`src/rtl/lab_seq_ctrl.sv`:
```
// Stimulus sequencer / result collector for the a/b lab datapath.
// Walks STEPS vectors, holds each HOLD+2 cycles, captures {a,b,y,z,r,s} at the end of each.
`timescale 1ns/1ps
module lab_seq_ctrl #(
  parameter int STEPS = 16,
  parameter int IDX_W = 4,
  parameter int HOLD  = 1
)(
  input  logic             clk,
  input  logic             rst_n,
  input  logic             start,
  input  logic             abort,
  output logic             dut_a,
  output logic             dut_b,
  input  logic             dut_y,
  input  logic             dut_z,
  input  logic             dut_r,
  input  logic             dut_s,
  output logic             busy,
  output logic             done,
  output logic [IDX_W-1:0] vec_idx,
  output logic             cap_valid,
  output logic [5:0]       cap_data,
  output logic [7:0]       z_count
);
  typedef enum logic [1:0] {S_IDLE, S_DRIVE, S_HOLD, S_CAPT} state_t;

  state_t           state, state_nx;
  logic [3:0]       hcnt, hcnt_d;
  logic             a_d, b_d, busy_d, done_d, cv_d;
  logic [5:0]       cd_d;
  logic [IDX_W-1:0] vi_d;
  logic [7:0]       zc_d;
  logic             last;
  logic [1:0]       enc_nx;

  // a/b are the two low index bits; zero-extend so IDX_W=1 yields a=0
  function automatic logic [1:0] enc(input logic [IDX_W-1:0] i);
    logic [8:0] x;
    x = 9'(i);
    return x[1:0];
  endfunction

  assign last   = (int'(vec_idx) == STEPS - 1);
  assign enc_nx = enc(vec_idx + 1'b1);

  always_ff @(posedge clk or negedge rst_n) begin
    if (!rst_n) begin
      state     <= S_IDLE;
      hcnt      <= '0;
      dut_a     <= 1'b0;
      dut_b     <= 1'b0;
      busy      <= 1'b0;
      done      <= 1'b0;
      vec_idx   <= '0;
      cap_valid <= 1'b0;
      cap_data  <= '0;
      z_count   <= '0;
    end else begin
      state     <= state_nx;
      hcnt      <= hcnt_d;
      dut_a     <= a_d;
      dut_b     <= b_d;
      busy      <= busy_d;
      done      <= done_d;
      vec_idx   <= vi_d;
      cap_valid <= cv_d;
      cap_data  <= cd_d;
      z_count   <= zc_d;
    end
  end

  always_comb begin
    state_nx = state;
    if (state != S_IDLE && abort) state_nx = S_IDLE;
    else begin
      case (state)
        S_IDLE:  if (start && !abort) state_nx = S_DRIVE;
        S_DRIVE: state_nx = (HOLD == 0) ? S_CAPT : S_HOLD;
        S_HOLD:  if (hcnt == 4'd0) state_nx = S_CAPT;
        S_CAPT:  state_nx = last ? S_IDLE : S_DRIVE;
        default: state_nx = S_IDLE;
      endcase
    end
  end

  always_comb begin
    hcnt_d = hcnt;
    a_d    = dut_a;
    b_d    = dut_b;
    busy_d = busy;
    done_d = 1'b0;
    cv_d   = 1'b0;
    cd_d   = cap_data;
    vi_d   = vec_idx;
    zc_d   = z_count;
    if (state != S_IDLE && abort) begin
      // capture in flight is dropped; index and z_count are left as they were
      busy_d = 1'b0;
      a_d    = 1'b0;
      b_d    = 1'b0;
    end else begin
      case (state)
        S_IDLE: if (start && !abort) begin
          vi_d   = '0;
          zc_d   = '0;
          busy_d = 1'b1;
          a_d    = 1'b0;
          b_d    = 1'b0;
        end
        S_DRIVE: hcnt_d = 4'(HOLD - 1);
        S_HOLD:  if (hcnt != 4'd0) hcnt_d = hcnt - 4'd1;
        S_CAPT: begin
          cv_d = 1'b1;
          cd_d = {dut_a, dut_b, dut_y, dut_z, dut_r, dut_s};
          if (dut_z && z_count != 8'hff) zc_d = z_count + 8'd1;
          if (last) begin
            done_d = 1'b1;
            busy_d = 1'b0;
            a_d    = 1'b0;
            b_d    = 1'b0;
          end else begin
            vi_d = vec_idx + 1'b1;
            a_d  = enc_nx[1];
            b_d  = enc_nx[0];
          end
        end
        default: ;
      endcase
    end
  end
endmodule

```
`config.mk`:
```
export PLATFORM = asap7
export DESIGN_NAME = lab_seq_ctrl
export DESIGN_NICKNAME = d
export VERILOG_FILES = /design/src/rtl/lab_seq_ctrl.sv
export SDC_FILE = /design/constraint.sdc
export NUM_CORES = 1
export LEC_CHECK = 0
export ABC_AREA = 1
export ABC_CLOCK_PERIOD_IN_PS = 250
export BUFFER_PORTS_ARGS = -buffer_cell BUFx2_ASAP7_75t_R
export CAP_MARGIN = 20
export CORE_UTILIZATION = 40
export CORNER = TC
export CTS_BUF_LIST = BUFx16f_ASAP7_75t_R
export DETAILED_ROUTE_END_ITERATION = 6
export PLACE_DENSITY = 0.7
export SYNTH_ARGS = -nofsm -noshare
export SYNTH_HDL_FRONTEND = slang
export SYNTH_SLANG_ARGS = --single-unit
```
`constraint.sdc`:
```
# times in ps, capacitances in fF
create_clock -name clk -period 250 [get_ports clk]
set_clock_uncertainty 20 [all_clocks]
set_input_delay 50 -clock clk [delete_from_list [all_inputs] [get_ports clk]]
set_output_delay 50 -clock clk [all_outputs]
set_load 0.5 [all_outputs]
```
`asap7_excerpts/config.mk`:
```
# From asap7/config.mk (excerpt)
# The design's config.mk overrides what is set with ?=.
export DONT_USE_CELLS          = *x1p*_ASAP7* *xp*_ASAP7*
export DONT_USE_CELLS          += SDF* ICG*
export IO_PLACER_H             ?= M4
export IO_PLACER_V             ?= M5
export PLACE_DENSITY ?= 0.60
export MIN_ROUTING_LAYER       ?= M2
export MIN_CLK_ROUTING_LAYER   ?= M4
export MAX_ROUTING_LAYER       ?= M7
```
`asap7_excerpts/tech.lef`:
```
# From asap7/lef/asap7_tech_1x_201209.lef (excerpt)
LAYER M1
  TYPE ROUTING ;
  DIRECTION VERTICAL ;
  PITCH 0.036 ;
  WIDTH 0.018 ;
END M1
LAYER M2
  TYPE ROUTING ;
  DIRECTION HORIZONTAL ;
  WIDTH 0.018 ;
  PITCH 0.045 0.036 ;
END M2
LAYER M3
  TYPE ROUTING ;
  DIRECTION VERTICAL ;
  PITCH 0.036 ;
  WIDTH 0.018 ;
END M3
LAYER M4
  TYPE ROUTING ;
  DIRECTION HORIZONTAL ;
  PITCH 0.048 ;
  WIDTH 0.024 ;
END M4
LAYER M5
  TYPE ROUTING ;
  DIRECTION VERTICAL ;
  PITCH 0.048 ;
  WIDTH 0.024 ;
END M5
LAYER M6
  TYPE ROUTING ;
  DIRECTION HORIZONTAL ;
  PITCH 0.064 ;
  WIDTH 0.032 ;
END M6
LAYER M7
  TYPE ROUTING ;
  DIRECTION VERTICAL ;
  PITCH 0.064 ;
  WIDTH 0.032 ;
  TYPE ROUTING ;
  DIRECTION VERTICAL ;
END M7
# From asap7/lef/asap7sc7p5t_28_R_1x_220121a.lef (excerpt)
SITE asap7sc7p5t
  CLASS CORE ;
  SIZE 0.054 BY 0.270 ;
END asap7sc7p5t
```
`asap7_excerpts/setRC.tcl`:
```
# From asap7/setRC.tcl (excerpt)
# kohm/um and fF/um, for estimates until the routed wires are extracted.
set_layer_rc -layer M2 -resistance 4.62311E-02 -capacitance 1.84542E-01
set_layer_rc -layer M3 -resistance 3.63251E-02 -capacitance 1.53955E-01
set_layer_rc -layer M4 -resistance 2.03083E-02 -capacitance 1.89434E-01
set_layer_rc -layer M5 -resistance 1.93005E-02 -capacitance 1.71593E-01
set_layer_rc -layer M6 -resistance 1.18619E-02 -capacitance 1.76146E-01
set_layer_rc -layer M7 -resistance 1.25311E-02 -capacitance 1.47030E-01
set_wire_rc -signal -resistance 3.23151E-02 -capacitance 1.73323E-01
set_wire_rc -clock -resistance 5.13971E-02 -capacitance 1.44549E-01
```
`asap7_excerpts/cells.lib`:
```
/* Excerpt of the cell library that the flow read, with its values unchanged. Cells: for some kinds
   of gate, the type with the most instances after synthesis (run 1). It also covers part of the
   worst setup path after synthesis (run 1). Some of that path's arcs have their delay table, in
   full. Further tables are examples, with their first few index points only. Units and nominal
   conditions, the same in each file, are given once. Everything else is left out. */
/* asap7/lib/NLDM/asap7sc7p5t_INVBUF_RVT_TT_nldm_220122.lib.gz */
library (asap7sc7p5t_INVBUF_RVT_TT_nldm_211120) {
  delay_model : table_lookup;
  capacitive_load_unit (1,ff);
  leakage_power_unit : "1pW";
  time_unit : "1ps";
  voltage_unit : "1V";
  input_threshold_pct_fall : 50;
  input_threshold_pct_rise : 50;
  nom_temperature : 25;
  nom_voltage : 0.7;
  output_threshold_pct_fall : 50;
  output_threshold_pct_rise : 50;
  slew_lower_threshold_pct_fall : 10;
  slew_lower_threshold_pct_rise : 10;
  slew_upper_threshold_pct_fall : 90;
  slew_upper_threshold_pct_rise : 90;
  operating_conditions (PVT_0P7V_25C) {
    process : 1;
    temperature : 25;
    voltage : 0.7;
  }
  cell (INVx1_ASAP7_75t_R) {
    area : 0.04374;
    leakage_power () {
      value : 51.1588;
    }
    pin (Y) {
      direction : output;
      function : "!A";
    }
    pin (A) {
      direction : input;
      capacitance : 0.619928;
    }
  }
}
/* asap7/lib/NLDM/asap7sc7p5t_SEQ_RVT_TT_nldm_220123.lib */
library (asap7sc7p5t_SEQ_RVT_TT_nldm_220123) {
  power_lut_template (passive_power_template_7x1) {
    variable_1 : input_transition_time;
  }
  cell (DFFASRHQNx1_ASAP7_75t_R) {
    area : 0.37908;
    leakage_power () {
      value : 288.555;
    }
    pin (QN) {
      direction : output;
      function : "IQN";
    }
    pin (CLK) {
      direction : input;
      capacitance : 0.462899;
      internal_power () {
        when : "(!D * !RESETN * !SETN * !QN)";
        rise_power (passive_power_template_7x1) {
          index_1 ("5, 10, 20");
          values ( \
            "0.267014, 0.264108, 0.259228" \
          );
        }
      }
    }
    pin (D) {
      direction : input;
      capacitance : 0.561679;
    }
    pin (RESETN) {
      direction : input;
      capacitance : 0.73979;
    }
    pin (SETN) {
      direction : input;
      capacitance : 1.07945;
    }
    ff (IQN,IQNN) {
      clear : "!SETN";
      clocked_on : "CLK";
      next_state : "!D";
      preset : "!RESETN";
    }
  }
}
/* asap7/lib/NLDM/asap7sc7p5t_SIMPLE_RVT_TT_nldm_211120.lib.gz */
library (asap7sc7p5t_SIMPLE_RVT_TT_nldm_211120) {
  lu_table_template (delay_template_7x7_x1) {
    variable_1 : input_net_transition;
    variable_2 : total_output_net_capacitance;
  }
  power_lut_template (power_template_7x7_x1) {
    variable_1 : input_transition_time;
    variable_2 : total_output_net_capacitance;
  }
  cell (AND2x4_ASAP7_75t_R) {
    area : 0.1458;
    pin (Y) {
      direction : output;
      function : "(A * B)";
      timing () {
        related_pin : "B";
        timing_sense : positive_unate;
        timing_type : combinational;
        cell_rise (delay_template_7x7_x1) {
          index_1 ("5, 10, 20, 40, 80, 160, 320");
          index_2 ("2.88, 5.76, 11.52, 23.04, 46.08, 92.16, 184.32");
          values ( \
            "18.6756, 22.2682, 28.5449, 40.2857, 63.2685, 109.031, 200.424", \
            "20.1789, 23.7591, 30.0405, 41.7883, 64.7817, 110.548, 201.936", \
            "23.3771, 26.9482, 33.2286, 44.9868, 67.9941, 113.772, 205.17", \
            "28.2726, 31.9331, 38.3142, 50.109, 73.11, 118.879, 210.289", \
            "34.775, 38.4717, 44.768, 56.6828, 79.77, 125.643, 216.998", \
            "43.2358, 47.1337, 53.5716, 65.3114, 88.4222, 134.665, 225.958", \
            "53.4335, 57.8262, 64.5998, 76.3532, 99.2799, 145.099, 236.736" \
          );
        }
      }
    }
    pin (A) {
      direction : input;
      capacitance : 1.02282;
    }
    pin (B) {
      direction : input;
      capacitance : 0.986417;
    }
  }
  cell (NAND2x1_ASAP7_75t_R) {
    area : 0.08748;
    leakage_power () {
      value : 91.2355;
    }
    pin (Y) {
      direction : output;
      function : "(!A) + (!B)";
      internal_power () {
        related_pin : "B";
        rise_power (power_template_7x7_x1) {
          index_1 ("5, 10");
          index_2 ("0.72, 1.44");
          values ( \
            "0.193895, 0.201608", \
            "0.186267, 0.19231" \
          );
        }
      }
    }
    pin (A) {
      direction : input;
      capacitance : 0.990183;
    }
    pin (B) {
      direction : input;
      capacitance : 0.990331;
    }
  }
  cell (NAND2x2_ASAP7_75t_R) {
    area : 0.1458;
    pin (Y) {
      direction : output;
      function : "(!A) + (!B)";
      timing () {
        related_pin : "B";
        timing_sense : negative_unate;
        timing_type : combinational;
        cell_fall (delay_template_7x7_x1) {
          index_1 ("5, 10, 20, 40, 80, 160, 320");
          index_2 ("1.44, 2.88, 5.76, 11.52, 23.04, 46.08, 92.16");
          values ( \
            "6.6907, 8.81824, 12.998, 21.2762, 37.8452, 70.8431, 136.907", \
            "8.28015, 10.4692, 14.6821, 22.9604, 39.4887, 72.4821, 138.552", \
            "10.3667, 13.2746, 17.8812, 26.0806, 42.7069, 75.7396, 141.691", \
            "13.0418, 17.0663, 23.338, 32.9277, 49.4609, 82.2981, 148.243", \
            "16.1875, 21.5632, 30.1308, 43.3229, 62.8955, 95.7651, 161.889", \
            "19.5109, 26.8865, 38.7054, 56.6255, 83.0097, 122.877, 189.065", \
            "21.7025, 32.0302, 47.9906, 72.6383, 109.152, 162.403, 242.43" \
          );
        }
      }
    }
    pin (A) {
      direction : input;
      capacitance : 1.92205;
    }
    pin (B) {
      direction : input;
      capacitance : 2.03952;
    }
  }
  cell (NOR2x1_ASAP7_75t_R) {
    area : 0.08748;
    leakage_power () {
      value : 82.0628;
    }
    pin (Y) {
      direction : output;
      function : "(!A * !B)";
    }
    pin (A) {
      direction : input;
      capacitance : 1.00136;
    }
    pin (B) {
      direction : input;
      capacitance : 1.01718;
    }
  }
  cell (NOR2x2_ASAP7_75t_R) {
    area : 0.1458;
    pin (Y) {
      direction : output;
      function : "(!A * !B)";
      timing () {
        related_pin : "B";
        timing_sense : negative_unate;
        timing_type : combinational;
        cell_rise (delay_template_7x7_x1) {
          index_1 ("5, 10, 20, 40, 80, 160, 320");
          index_2 ("1.44, 2.88, 5.76, 11.52, 23.04, 46.08, 92.16");
          values ( \
            "8.34589, 11.2507, 17.0118, 28.2723, 50.7796, 95.738, 185.601", \
            "9.89096, 12.8734, 18.6496, 29.9308, 52.5435, 97.4514, 187.264", \
            "12.4282, 16.01, 21.7877, 33.1574, 55.6265, 100.49, 190.381", \
            "15.8227, 20.4957, 27.949, 39.6375, 62.1807, 107.256, 196.874", \
            "20.1114, 26.5314, 36.6688, 52.0416, 75.9927, 120.925, 210.315", \
            "25.5267, 34.1195, 47.5992, 68.4126, 100.217, 147.987, 238.288", \
            "32.1251, 43.3743, 61.5303, 89.5269, 132.023, 196.224, 293.337" \
          );
        }
      }
    }
    pin (A) {
      direction : input;
      capacitance : 1.93079;
    }
    pin (B) {
      direction : input;
      capacitance : 2.05083;
    }
  }
}
```
The excerpt's cells in the synthesized netlist (run 1)

Cells by type:

| cell type                     | count | area (um^2) |
|---|---|---|
| INVx1                         | 36    | 1.575 |
| DFFASRHQNx1                   | 29    | 10.993 |
| NAND2x1                       | 29    | 2.537 |
| NOR2x1                        | 18    | 1.575 |
| NAND2x2                       | 5     | 0.729 |
| NOR2x2                        | 5     | 0.729 |
| AND2x4                        | 1     | 0.146 |
| types not in the excerpt (17) | 70    | 7.290 |
| all cells                     | 193   | 25.573 |

Worst setup path after synthesis (run 1), arc by arc

Ideal clock, no wire load.

Path kind: register to register
Launch clock arrival: 0.0 ps

Arc by arc:

| cell type   | arc     | transitions | input transition (ps) | load (fF) | cell delay (ps) | output arrival (ps) |
|---|---|---|---|---|---|---|
| DFFASRHQNx1 | CLK->QN | rise->fall  | 0.0                   | 5.68      | 78.5            | 78.5 |
| NOR2x2      | B->Y    | fall->rise  | 55.9                  | 4.80      | 28.6            | 107.1 |
| AND2x4      | B->Y    | rise->rise  | 36.0                  | 4.70      | 29.6            | 136.7 |
| NOR2x2      | B->Y    | rise->fall  | 16.1                  | 5.04      | 17.4            | 154.1 |
| AOI21x1     | B->Y    | fall->rise  | 24.8                  | 5.31      | 34.7            | 188.8 |
| BUFx12f     | A->Y    | rise->rise  | 53.4                  | 14.95     | 31.3            | 220.1 |
| NAND2x2     | B->Y    | rise->fall  | 17.9                  | 1.25      | 9.6             | 229.7 |
| OAI21x1     | B->Y    | fall->rise  | 10.6                  | 0.56      | 7.4             | 237.1 |

Data arrival time: 237.1 ps
Required time: 201.4 ps
Slack: -35.7 ps

==> metrics.md, run 1 <==
| Metric | Value |
|---|---|
| Worst slew margin | `60.5%` |
| Post-DP HPWL | `around 350 µm` |
| Port-buffer cells | `30` |
| Pwr Density | `18600 nW/µm²` |
| Clock Path Buffers | `2` |
| CP max stage cell | `DFFASRHQNx1` |
| Crit-path max FO | `10` |
| Synth-to-layout area growth | `39.5%` |
| Pleak | `30.8 nW` |
| Count of cell types in the netlist | `24` |
| Share of cells above drive strength 1 | `38.0%` |
| Routed WL per cell | `1.25 µm` |
| Outcome | `finished, violations left` |
| GR Overflow Total | `0` |
| Post-synthesis async set-or-reset flop share | `100%` |
| # rows | `29` |
| WP buf/inv | `1` |
| Die ar. | `99.9 µm²` |
| Final Setup Violations | `6` |
| Pre-CTS WS | `-8.85 ps` |
| Top cell type's share of synthesized area | `43.0%` |
| Number of CTS-inserted buffers | `5` |
| Die X | `between 9 and 10 µm` |
| DRC | `0` |
| Clock Tree Root | `BUFx16f` |
| Slowest Stage Delay on Critical Path | `78 ps` |
| Total number of vias | `between 1.5k and 2k` |
| Largest net degree at the start of global routing | `30` |
| Vias in the first global route | `1717` |
| Vias per cell | `5.22` |
| WL M4 | `37 µm` |
| Antenna diodes | `0` |
| I/O pins | `31` |
| Placer Congestion | `0.520` |
| First-pass GRT wire length | `roughly 740 µm` |
| Ys Warns | `1` |
| Final wirelength | `437 µm` |
| Arr. time, crit path | `roughly 260 ps` |
| FF+latch count, synth | `29` |
| Wl on M2 | `roughly 190 µm` |
| Tcrit/Tclk final | `103%` |
| RSZ-0062 raised after global routing | `true` |
| Top post-synthesis cells by count | `36 x INVx1, 29 x DFFASRHQNx1, 29 x NAND2x1, 18 x NOR2x1, 17 x OAI21x1` |
| Syn Area/Cell | `0.133 µm²` |
| CP required | `249 ps` |
| Synth area leaders | `DFFASRHQNx1 43%, NAND2x1 9.9%, OAI21x1 7.8%, INVx1 6.2%, NOR2x1 6.2%` |
| Worst-Skew Late Latency | `39 ps` |
| Period minus WS final | `between 200 and 300 ps` |
| Kind of critical path | `reg2reg` |
| HP Class | `in2async` |
| Utilization after layout | `57.4%` |
| Leading cell type by number of instances after synthesis | `INVx1` |
| Fillers | `358` |
| WL M3 | `192 µm` |
| DR iter-0 viols | `55` |
| GR Util All Layers | `5.89%` |
| Critical path, cell by cell | `NAND2x1, NOR2x2, NOR2x2, AOI21x1, BUFx6f, OAI21x1` |
| Final Hold Viols | `0` |
| Critical path's top delay family | `flip-flops` |
| Core Box Area | `62.2 µm²` |
| Seq/Total Area, Yosys | `between 40% and 50%` |
| Netlist Area Pre-Place | `25.6 µm²` |
| Clock-pin slew on the worst setup and hold paths | `9 ps` |
| Final Worst Setup Slack | `-7.24 ps` |
| Final slew viol count | `0` |
| Final antenna-violating net count | `0` |
| Least-Margin Pin Slew | `between 100 and 150 ps` |
| Max_cap viols | `0` |
| Final nets | `299` |
| Startpoint Class | `register` |
| Starting density of the core | `approximately two fifths` |
| H-tree depth | `2` |
| Fmax | `3890 MHz` |
| Mapped Cells | `193` |
| Yosys top cell by area | `DFFASRHQNx1` |
| CTS hold repair buffers | `0` |
| Max layer used | `M5` |
| Clk sinks | `29` |
| Failing checks | `negative setup slack` |
| WHS | `11.8 ps` |
| Most frequent CP cell | `NOR2x2` |
| Drt pass-1 iters | `2` |
| CTS tree | `built` |
| Maximum VDD drop | `5.21 mV` |
| Chip Height | `10.0 µm` |
| Crit. End Element | `register` |
| Post-synth top flop | `DFFASRHQNx1` |
-- registers in the layout, summed over array words and instances, names as in the netlist, 2 cells and up --
signal and cells:
cap_data 6, vec_idx 4, hcnt 4, state 2, z_count 8
-- metal layers --
layer	up-vias	track usage [%]
M6	0	0
M4	20	2.51
M5	0	2.91
M7	-	0
M2	978	13.2
M1	757	-
M3	71	10.4
-- worst reg2reg max path, stage by stage, from the launching register on --
cell	delay, ps
DFFASRHQNx1	78
NAND2x1	38
NOR2x2	23
NOR2x2	17
AOI21x1	14
BUFx6f	29
OAI21x1	18
-- final cells by class --
cell class | instances | area [µm²] | share of cell area [%]
multi-input cells | 121 | 12.5 | 35.0
inverters | 39 | 1.82 | 5.11
tie cells | 29 | 1.27 | 3.56
clock buffers | 5 | 1.60 | 4.50
flip-flops and latches | 29 | 11.0 | 30.8
clock inverters | 3 | 0.160 | 0.450
repair buffers | 66 | 5.66 | 15.9
well taps | 58 | 1.69 | 4.74
-- cells in the final DEF, fill, tap and decap left out, types with 2 or more instances in the layout --
cell	synthesis	routed
NAND2x1	29	28
BUFx2	1	30
OA21x2	8	8
OAI21x1	17	17
TIEHIx1	1	29
NOR2x2	5	7
BUFx16f	0	5
OR3x1	2	2
AND2x2	8	8
AOI21x1	6	6
INVx2	3	5
BUFx3	0	30
AO21x1	11	11
BUFx6f	1	5
NOR2x1	18	16
DFFASRHQNx1	29	29
AND3x1	6	6
NAND2x2	5	6
INVx1	36	35
-- where the power goes --
part	switching, mW	internal, mW	leakage [nW]
clock network	0.0615	0.140	2.69
logic	0.150	0.138	23.8
registers	0.0223	0.152	4.34
-- final timing paths --
check	cells past startpoint	end	start	slack, ps
setup / recovery	6	z_count[4]	state[1]	-7
hold / removal	1	z_count[5]	rst_n	12
setup reg to reg	6	z_count[4]	state[1]	-7
hold reg to reg	1	hcnt[2]	hcnt[2]	37
max in group asynchronous	1	cap_data[3]	rst_n	171
min in group clk	3	cap_data[3]	dut_y	26
-- per-stage QoR --
stage | cells | instance area (µm²) | power, mW | TNS (ps)
3_5_place_dp | 338 | 33.2 | 0.443 | -84.5
6_report | 350 | 35.7 | 0.665 | -33.0
3_3_place_gp | 338 | 33.2 | 0.442 | -51.9
4_1_cts | 348 | 35.3 | 0.659 | -24.8
2_1_floorplan | 221 | 26.8 | 0.354 | -296
5_1_grt | 350 | 35.7 | 0.692 | -124
-- cells by family after synthesis --
kind of cell,count (synthesis),share of synthesized area [%]
AND/OR/NAND/NOR,78,30.0
AO/OA/AOI/OAI,42,17.4
buffers and inverters,42,8.72
flip-flops,29,43.0
XOR/XNOR,1,0.627
other,1,0.171
-- timing repair --
item | 4_1_cts | 5_1_grt
hold endpoints to repair | 0 | 0
pin swaps | 4 | 4
setup buffers | 2 | 2
gates resized for setup | 5 | 5
setup endpoints to repair | 14 | 20
gates cloned | 0 | 0
Power figures use the tool's default switching activity.
==> run 2: changes to the inputs <==
--- a/config.mk
+++ b/config.mk
@@ -6,14 +6,13 @@
 export NUM_CORES = 1
 export LEC_CHECK = 0
 export ABC_AREA = 1
-export ABC_CLOCK_PERIOD_IN_PS = 250
 export BUFFER_PORTS_ARGS = -buffer_cell BUFx2_ASAP7_75t_R
 export CAP_MARGIN = 20
 export CORE_UTILIZATION = 40
 export CORNER = TC
 export CTS_BUF_LIST = BUFx16f_ASAP7_75t_R
 export DETAILED_ROUTE_END_ITERATION = 6
-export PLACE_DENSITY = 0.7
+export PLACE_DENSITY = 0.68
 export SYNTH_ARGS = -nofsm -noshare
 export SYNTH_HDL_FRONTEND = slang
 export SYNTH_SLANG_ARGS = --single-unit
==> constraint.sdc (replaced) <==
# times in ps, capacitances in fF
create_clock -name clk -period 242 [get_ports clk]
set_clock_uncertainty 20 [all_clocks]
set_input_delay 48.4 -clock clk [delete_from_list [all_inputs] [get_ports clk]]
set_output_delay 48.4 -clock clk [all_outputs]
set_load 2 [all_outputs]
==> metrics.md, run 2 (same netlist as run 1, synthesis figures left out) <==
| Metric | Value |
|---|---|
| Outcome | `finished, violations left` |
| Reg area | `between 10 and 15 µm²` |
| # rows | `29` |
| Max_cap viols | `0` |
| Final antenna-violating net count | `0` |
| H-tree depth | `2` |
| Antenna diodes | `0` |
| GR Overflow Total | `0` |
| Number of CTS-inserted buffers | `5` |
| Chip Height | `10.0 µm` |
| Cell Area, Placed | `33.3 µm²` |
| Placer Congestion | `approximately 0.52` |
| Commonest non-fill, non-tap cells in the layout | `33 x BUFx3, 32 x INVx1, 29 x DFFASRHQNx1, 29 x TIEHIx1, 29 x BUFx2` |
| Vias in the first global route | `1803` |
| CTS hold repair buffers | `0` |
| Tcrit/Tclk final | `105%` |
| Largest net degree at the start of global routing | `30` |
| Fmax | `3930 MHz` |
| Most frequent CP cell | `NOR2x2` |
| Final Hold Viols | `0` |
| Clock-pin slew on the worst setup and hold paths | `approximately 10 ps` |
| DR iter-0 viols | `36` |
| Startpoint Class | `register` |
| Max reg flops | `8` |
| Synth-to-layout area growth | `41.9%` |
| Final Setup Violations | `16` |
| Starting density of the core | `41.1%` |
| Vias per cell | `5.30` |
| Worst slew margin | `59.9%` |
| Period minus WS final | `254 ps` |
| Least-Margin Pin Slew | `128 ps` |
| Largest Register | `z_count` |
| Clock Path Buffers | `2` |
| Die ar. | `99.9 µm²` |
| Port-buffer cells | `30` |
| Core Box Area | `62.2 µm²` |
| Final slew viol count | `0` |
| Routed WL per cell | `approximately 1.3 µm` |
| I/O pins | `31` |
| Cells after DPL | `339` |
| First-pass GRT wire length | `781 µm` |
| CTS tree | `built` |
| Die X | `between 9 and 10 µm` |
| CP max stage cell | `DFFASRHQNx1` |
| Cell area after layout | `between 30 and 40 µm²` |
| Area of the multi-input gates | `12.5 µm²` |
| Post-DP HPWL | `363 µm` |
| Utilization after layout | `58.4%` |
| Share of cells above drive strength 1 | `between 40% and 50%` |
| Top flop regs | `z_count (8), cap_data (6)` |
| HP Class | `in2async` |
| RSZ-0062 raised after global routing | `true` |
| Final nets | `303` |
| Crit. End Element | `register` |
| Clk sinks | `29` |
| WL M3 | `222 µm` |
| Fillers | `between 300 and 400` |
| Pwr Density | `19700 nW/µm²` |
| Kind of critical path | `reg2reg` |
| DRC | `0` |
| Most common cell after layout, fill and taps aside | `BUFx3` |
| Pleak | `around 32 nW` |
| Final wirelength | `467 µm` |
| WP buf/inv | `1` |
| Wl on M2 | `about 190 µm` |
| Drt pass-1 iters | `2` |
| Failing checks | `negative setup slack` |
| Worst-Skew Late Latency | `39 ps` |
| Final Worst Setup Slack | `-12.4 ps` |
| Critical path, cell by cell | `NAND2x1, NOR2x2, NOR2x2, AOI21x1, BUFx6f, OAI21x1` |
| Clock Tree Root | `BUFx16f` |
| Pre-CTS WS | `-15.8 ps` |
| WL M4 | `42 µm` |
| Crit-path max FO | `8` |
| CP required | `approximately 240 ps` |
| Maximum VDD drop | `8.06 mV` |
| Final std cells w/o fill | `354` |
| GR Util All Layers | `6.16%` |
| Arr. time, crit path | `254 ps` |
| Total number of vias | `approximately 1.9k` |
| Critical path's top delay family | `simple AND/OR/NAND/NOR gates` |
| Slowest Stage Delay on Critical Path | `77 ps` |
## run 2: cell types whose count changed in the layout (fill, tap and decap cells not counted)
| cell | delta |
|---|---|
| BUFx6f | +2 |
| INVx2 | +2 |
| BUFx2 | -1 |
| BUFx3 | +3 |
| INVx4 | +1 |
| NAND2x2 | +1 |
| INVx1 | -3 |
| NAND2x1 | -1 |
## run 2: routing by layer
metal | share of wire [%] | global-route usage [%]
M2 | 40 | 13.5
M3 | 48 | 11.9
M4 | 9.0 | 2.30
M5 | 3.6 | 2.36
M6 | 0 | 0
M7 | 0 | 0
## run 2: timing repair
item / in CTS / in global routing
gates resized for setup: 12 / 5
gates cloned: 0 / 0
hold endpoints to repair: 0 / 0
pin swaps: 10 / 2
setup buffers: 4 / 3
endpoints found under the setup margin: 23 / 27
## run 2: through the flow
step / TNS [ps] / total power [mW] / hold WS [ps]
2_1_floorplan: -442 / 0.380 / 7.24
3_3_place_gp: -91.7 / 0.470 / 36.0
6_report: -113 / 0.715 / 9.39
3_5_place_dp: -191 / 0.473 / 36.5
5_1_grt: -245 / 0.740 / 13.1
4_1_cts: -89.6 / 0.711 / 11.0
## run 2: final cells by class
| type | count | area share (%) |
|---|---|---|
| flip-flops and latches | 29 | 30.3 |
| clock buffers | 5 | 4.42 |
| tie cells | 29 | 3.50 |
| multi-input cells | 121 | 34.6 |
| inverters | 39 | 5.10 |
| repair buffers | 70 | 16.9 |
| well taps | 58 | 4.66 |
| clock inverters | 3 | 0.562 |
## run 2: report_power, final
| part | internal [mW] | switching [mW] | total (mW) | leakage, nW |
|---|---|---|---|---|
| clock network | 0.146 | 0.0677 | 0.214 | 2.76 |
| logic | 0.148 | 0.173 | 0.321 | 25.0 |
| registers | 0.157 | 0.0231 | 0.180 | 4.34 |
## run 2: worst paths after layout
kind                       startpoint           to  slack, ps  cells past startpoint
max                          state[1]   z_count[2]        -12                      6
min                             rst_n   z_count[5]          9                      1
min reg2reg                   hcnt[2]      hcnt[2]         36                      1
min in group clk                dut_y  cap_data[3]         24                      3
max reg2reg                  state[1]   z_count[2]        -12                      6
max in group asynchronous       rst_n  cap_data[4]        163                      1
==> run 3: changes to the inputs <==
--- a/config.mk
+++ b/config.mk
@@ -8,10 +8,12 @@
 export ABC_AREA = 1
 export BUFFER_PORTS_ARGS = -buffer_cell BUFx2_ASAP7_75t_R
 export CAP_MARGIN = 20
+export CORE_MARGIN = 1.5
 export CORE_UTILIZATION = 40
 export CORNER = TC
 export CTS_BUF_LIST = BUFx16f_ASAP7_75t_R
 export DETAILED_ROUTE_END_ITERATION = 6
+export HOLD_SLACK_MARGIN = 10.0
 export PLACE_DENSITY = 0.68
 export SYNTH_ARGS = -nofsm -noshare
 export SYNTH_HDL_FRONTEND = slang
==> metrics.md, run 3 (same netlist as run 1, synthesis figures left out) <==
| Metric | Value |
|---|---|
| Final wirelength | `496 µm` |
| Drt pass-1 iters | `3` |
| Flop2flop setup slack | `-16 ps` |
| WHS | `10.3 ps` |
| First-pass GRT wire length | `836 µm` |
| CP max stage cell | `DFFASRHQNx1` |
| Fmax | `3880 MHz` |
| Startpoint Class | `register` |
| Clock-pin slew on the worst setup and hold paths | `10 ps` |
| Most frequent CP cell | `NOR2x2` |
| GR Util All Layers | `5.30%` |
| Core Box Area | `around 62 µm²` |
| Port-buffer cells | `30` |
| Final slew viol count | `0` |
| Vias in the first global route | `1831` |
| DRC | `0` |
| Final nets | `304` |
| Clk sinks | `29` |
| Utilization after layout | `around three fifths` |
| GR Overflow Total | `0` |
| Largest net degree at the start of global routing | `30` |
| Clock Tree Root | `BUFx16f` |
| Worst-Skew Late Latency | `39 ps` |
| Period minus WS final | `258 ps` |
| Crit. End Element | `register` |
| Failing checks | `negative setup slack` |
| DR iter-0 viols | `39` |
| Max_cap viols | `0` |
| CP required | `~240 ps` |
| Outcome | `finished, violations left` |
| RSZ-0062 raised after global routing | `true` |
| Crit-path max FO | `8` |
| Tcrit/Tclk final | `106%` |
| Arr. time, crit path | `256 ps` |
| Antenna diodes | `0` |
| Max reg flops | `8` |
| Largest Register | `z_count` |
| CTS hold repair buffers | `0` |
| Worst slew margin | `61.5%` |
| WP buf/inv | `1` |
| Synth-to-layout area growth | `42.9%` |
| Final Worst Setup Slack | `-15.5 ps` |
| Critical path's top delay family | `simple AND/OR/NAND/NOR gates` |
| HP Class | `in2async` |
| Final Hold Viols | `0` |
| Least-Margin Pin Slew | `123 ps` |
| H-tree depth | `2` |
| RR Endpoint | `z_count[0]` |
| Die ar. | `~120 µm²` |
| Critical path, cell by cell | `NAND2x1, NOR2x2, NOR2x2, AOI21x1, BUFx6f, NAND2x2, OAI21x1` |
| Vias per cell | `5.25` |
| Total number of vias | `1865` |
| Number of CTS-inserted buffers | `5` |
| Most common cell after layout, fill and taps aside | `BUFx3` |
| Commonest non-fill, non-tap cells in the layout | `34 x BUFx3, 31 x INVx1, 29 x DFFASRHQNx1, 29 x TIEHIx1, 29 x BUFx2` |
| Starting density of the core | `41.1%` |
| CP Depth | `7` |
| Clock Path Buffers | `2` |
| Die X | `11.0 µm` |
| CTS tree | `built` |
| Pwr Density | `19700 nW/µm²` |
| Share of cells above drive strength 1 | `41.4%` |
| Kind of critical path | `reg2reg` |
| Post-DP HPWL | `between 300 and 400 µm` |
| Routed WL per cell | `1.40 µm` |
| I/O pins | `31` |
| Final antenna-violating net count | `0` |
| Placer Congestion | `0.512` |
| Final Setup Violations | `20` |
| Chip Height | `11.0 µm` |
| Top flop regs | `z_count (8), cap_data (6)` |
| RR Startpoint | `state[1]` |
| # rows | `29` |
| Slowest Stage Delay on Critical Path | `around 76 ps` |
| Maximum VDD drop | `5.34 mV` |
| Worst R2R Path Depth | `7` |
| Pleak | `32.6 nW` |
## run 3: what timing repair did
item                                   in CTS  in global routing
resized for setup                          14                  8
endpoints found under the hold margin       0                  0
pin swaps                                   8                  3
setup endpoints to repair                  23                 27
setup buffers                               4                  4
## run 3: area by class of cell
cell class	instances	area [µm²]
fill	328	25.6
multi-input combinational	121	12.7
inverter	39	1.88
tie	29	1.27
sequential	29	11.0
tap	58	1.69
clock buffer	5	1.60
timing repair buffer	71	6.25
clock inverter	3	0.204
## run 3: through the flow
stage / setup WS (ps) / total power [mW] / TNS [ps] / area [µm²] / instances
floorplan: -41.2 / 0.380 / -442 / 26.8 / 221
global placement: -9.07 / 0.471 / -92.3 / 33.3 / 339
detailed placement: -15.6 / 0.473 / -185 / 33.3 / 339
CTS: -11.6 / 0.710 / -116 / 36.0 / 351
global route: -21.3 / 0.748 / -259 / 36.6 / 355
finish: -15.5 / 0.720 / -151 / 36.6 / 355
## run 3: how the worst max path moves through the flow
stage | endpoint | from
after floorplan | z_count[2] | state[1]
after global placement | z_count[3] | state[0]
after detailed placement | z_count[2] | state[1]
after CTS | z_count[0] | state[0]
after global routing | z_count[6] | state[1]
final | z_count[0] | state[1]
## run 3: layer usage
layer / global-route usage, % / wire [µm]
M2: 11.8 / 201
M3: 10.4 / 244
M4: 1.94 / 37
M5: 1.70 / 13
M6: 0 / 0
M7: 0 / 0
## run 3: report_power, final
part | internal (mW) | switching [mW] | leakage (nW) | total (mW)
sequential | 0.157 | 0.0233 | 4.34 | 0.180
combinational | 0.151 | 0.176 | 25.5 | 0.326
clock | 0.146 | 0.0677 | 2.76 | 0.214
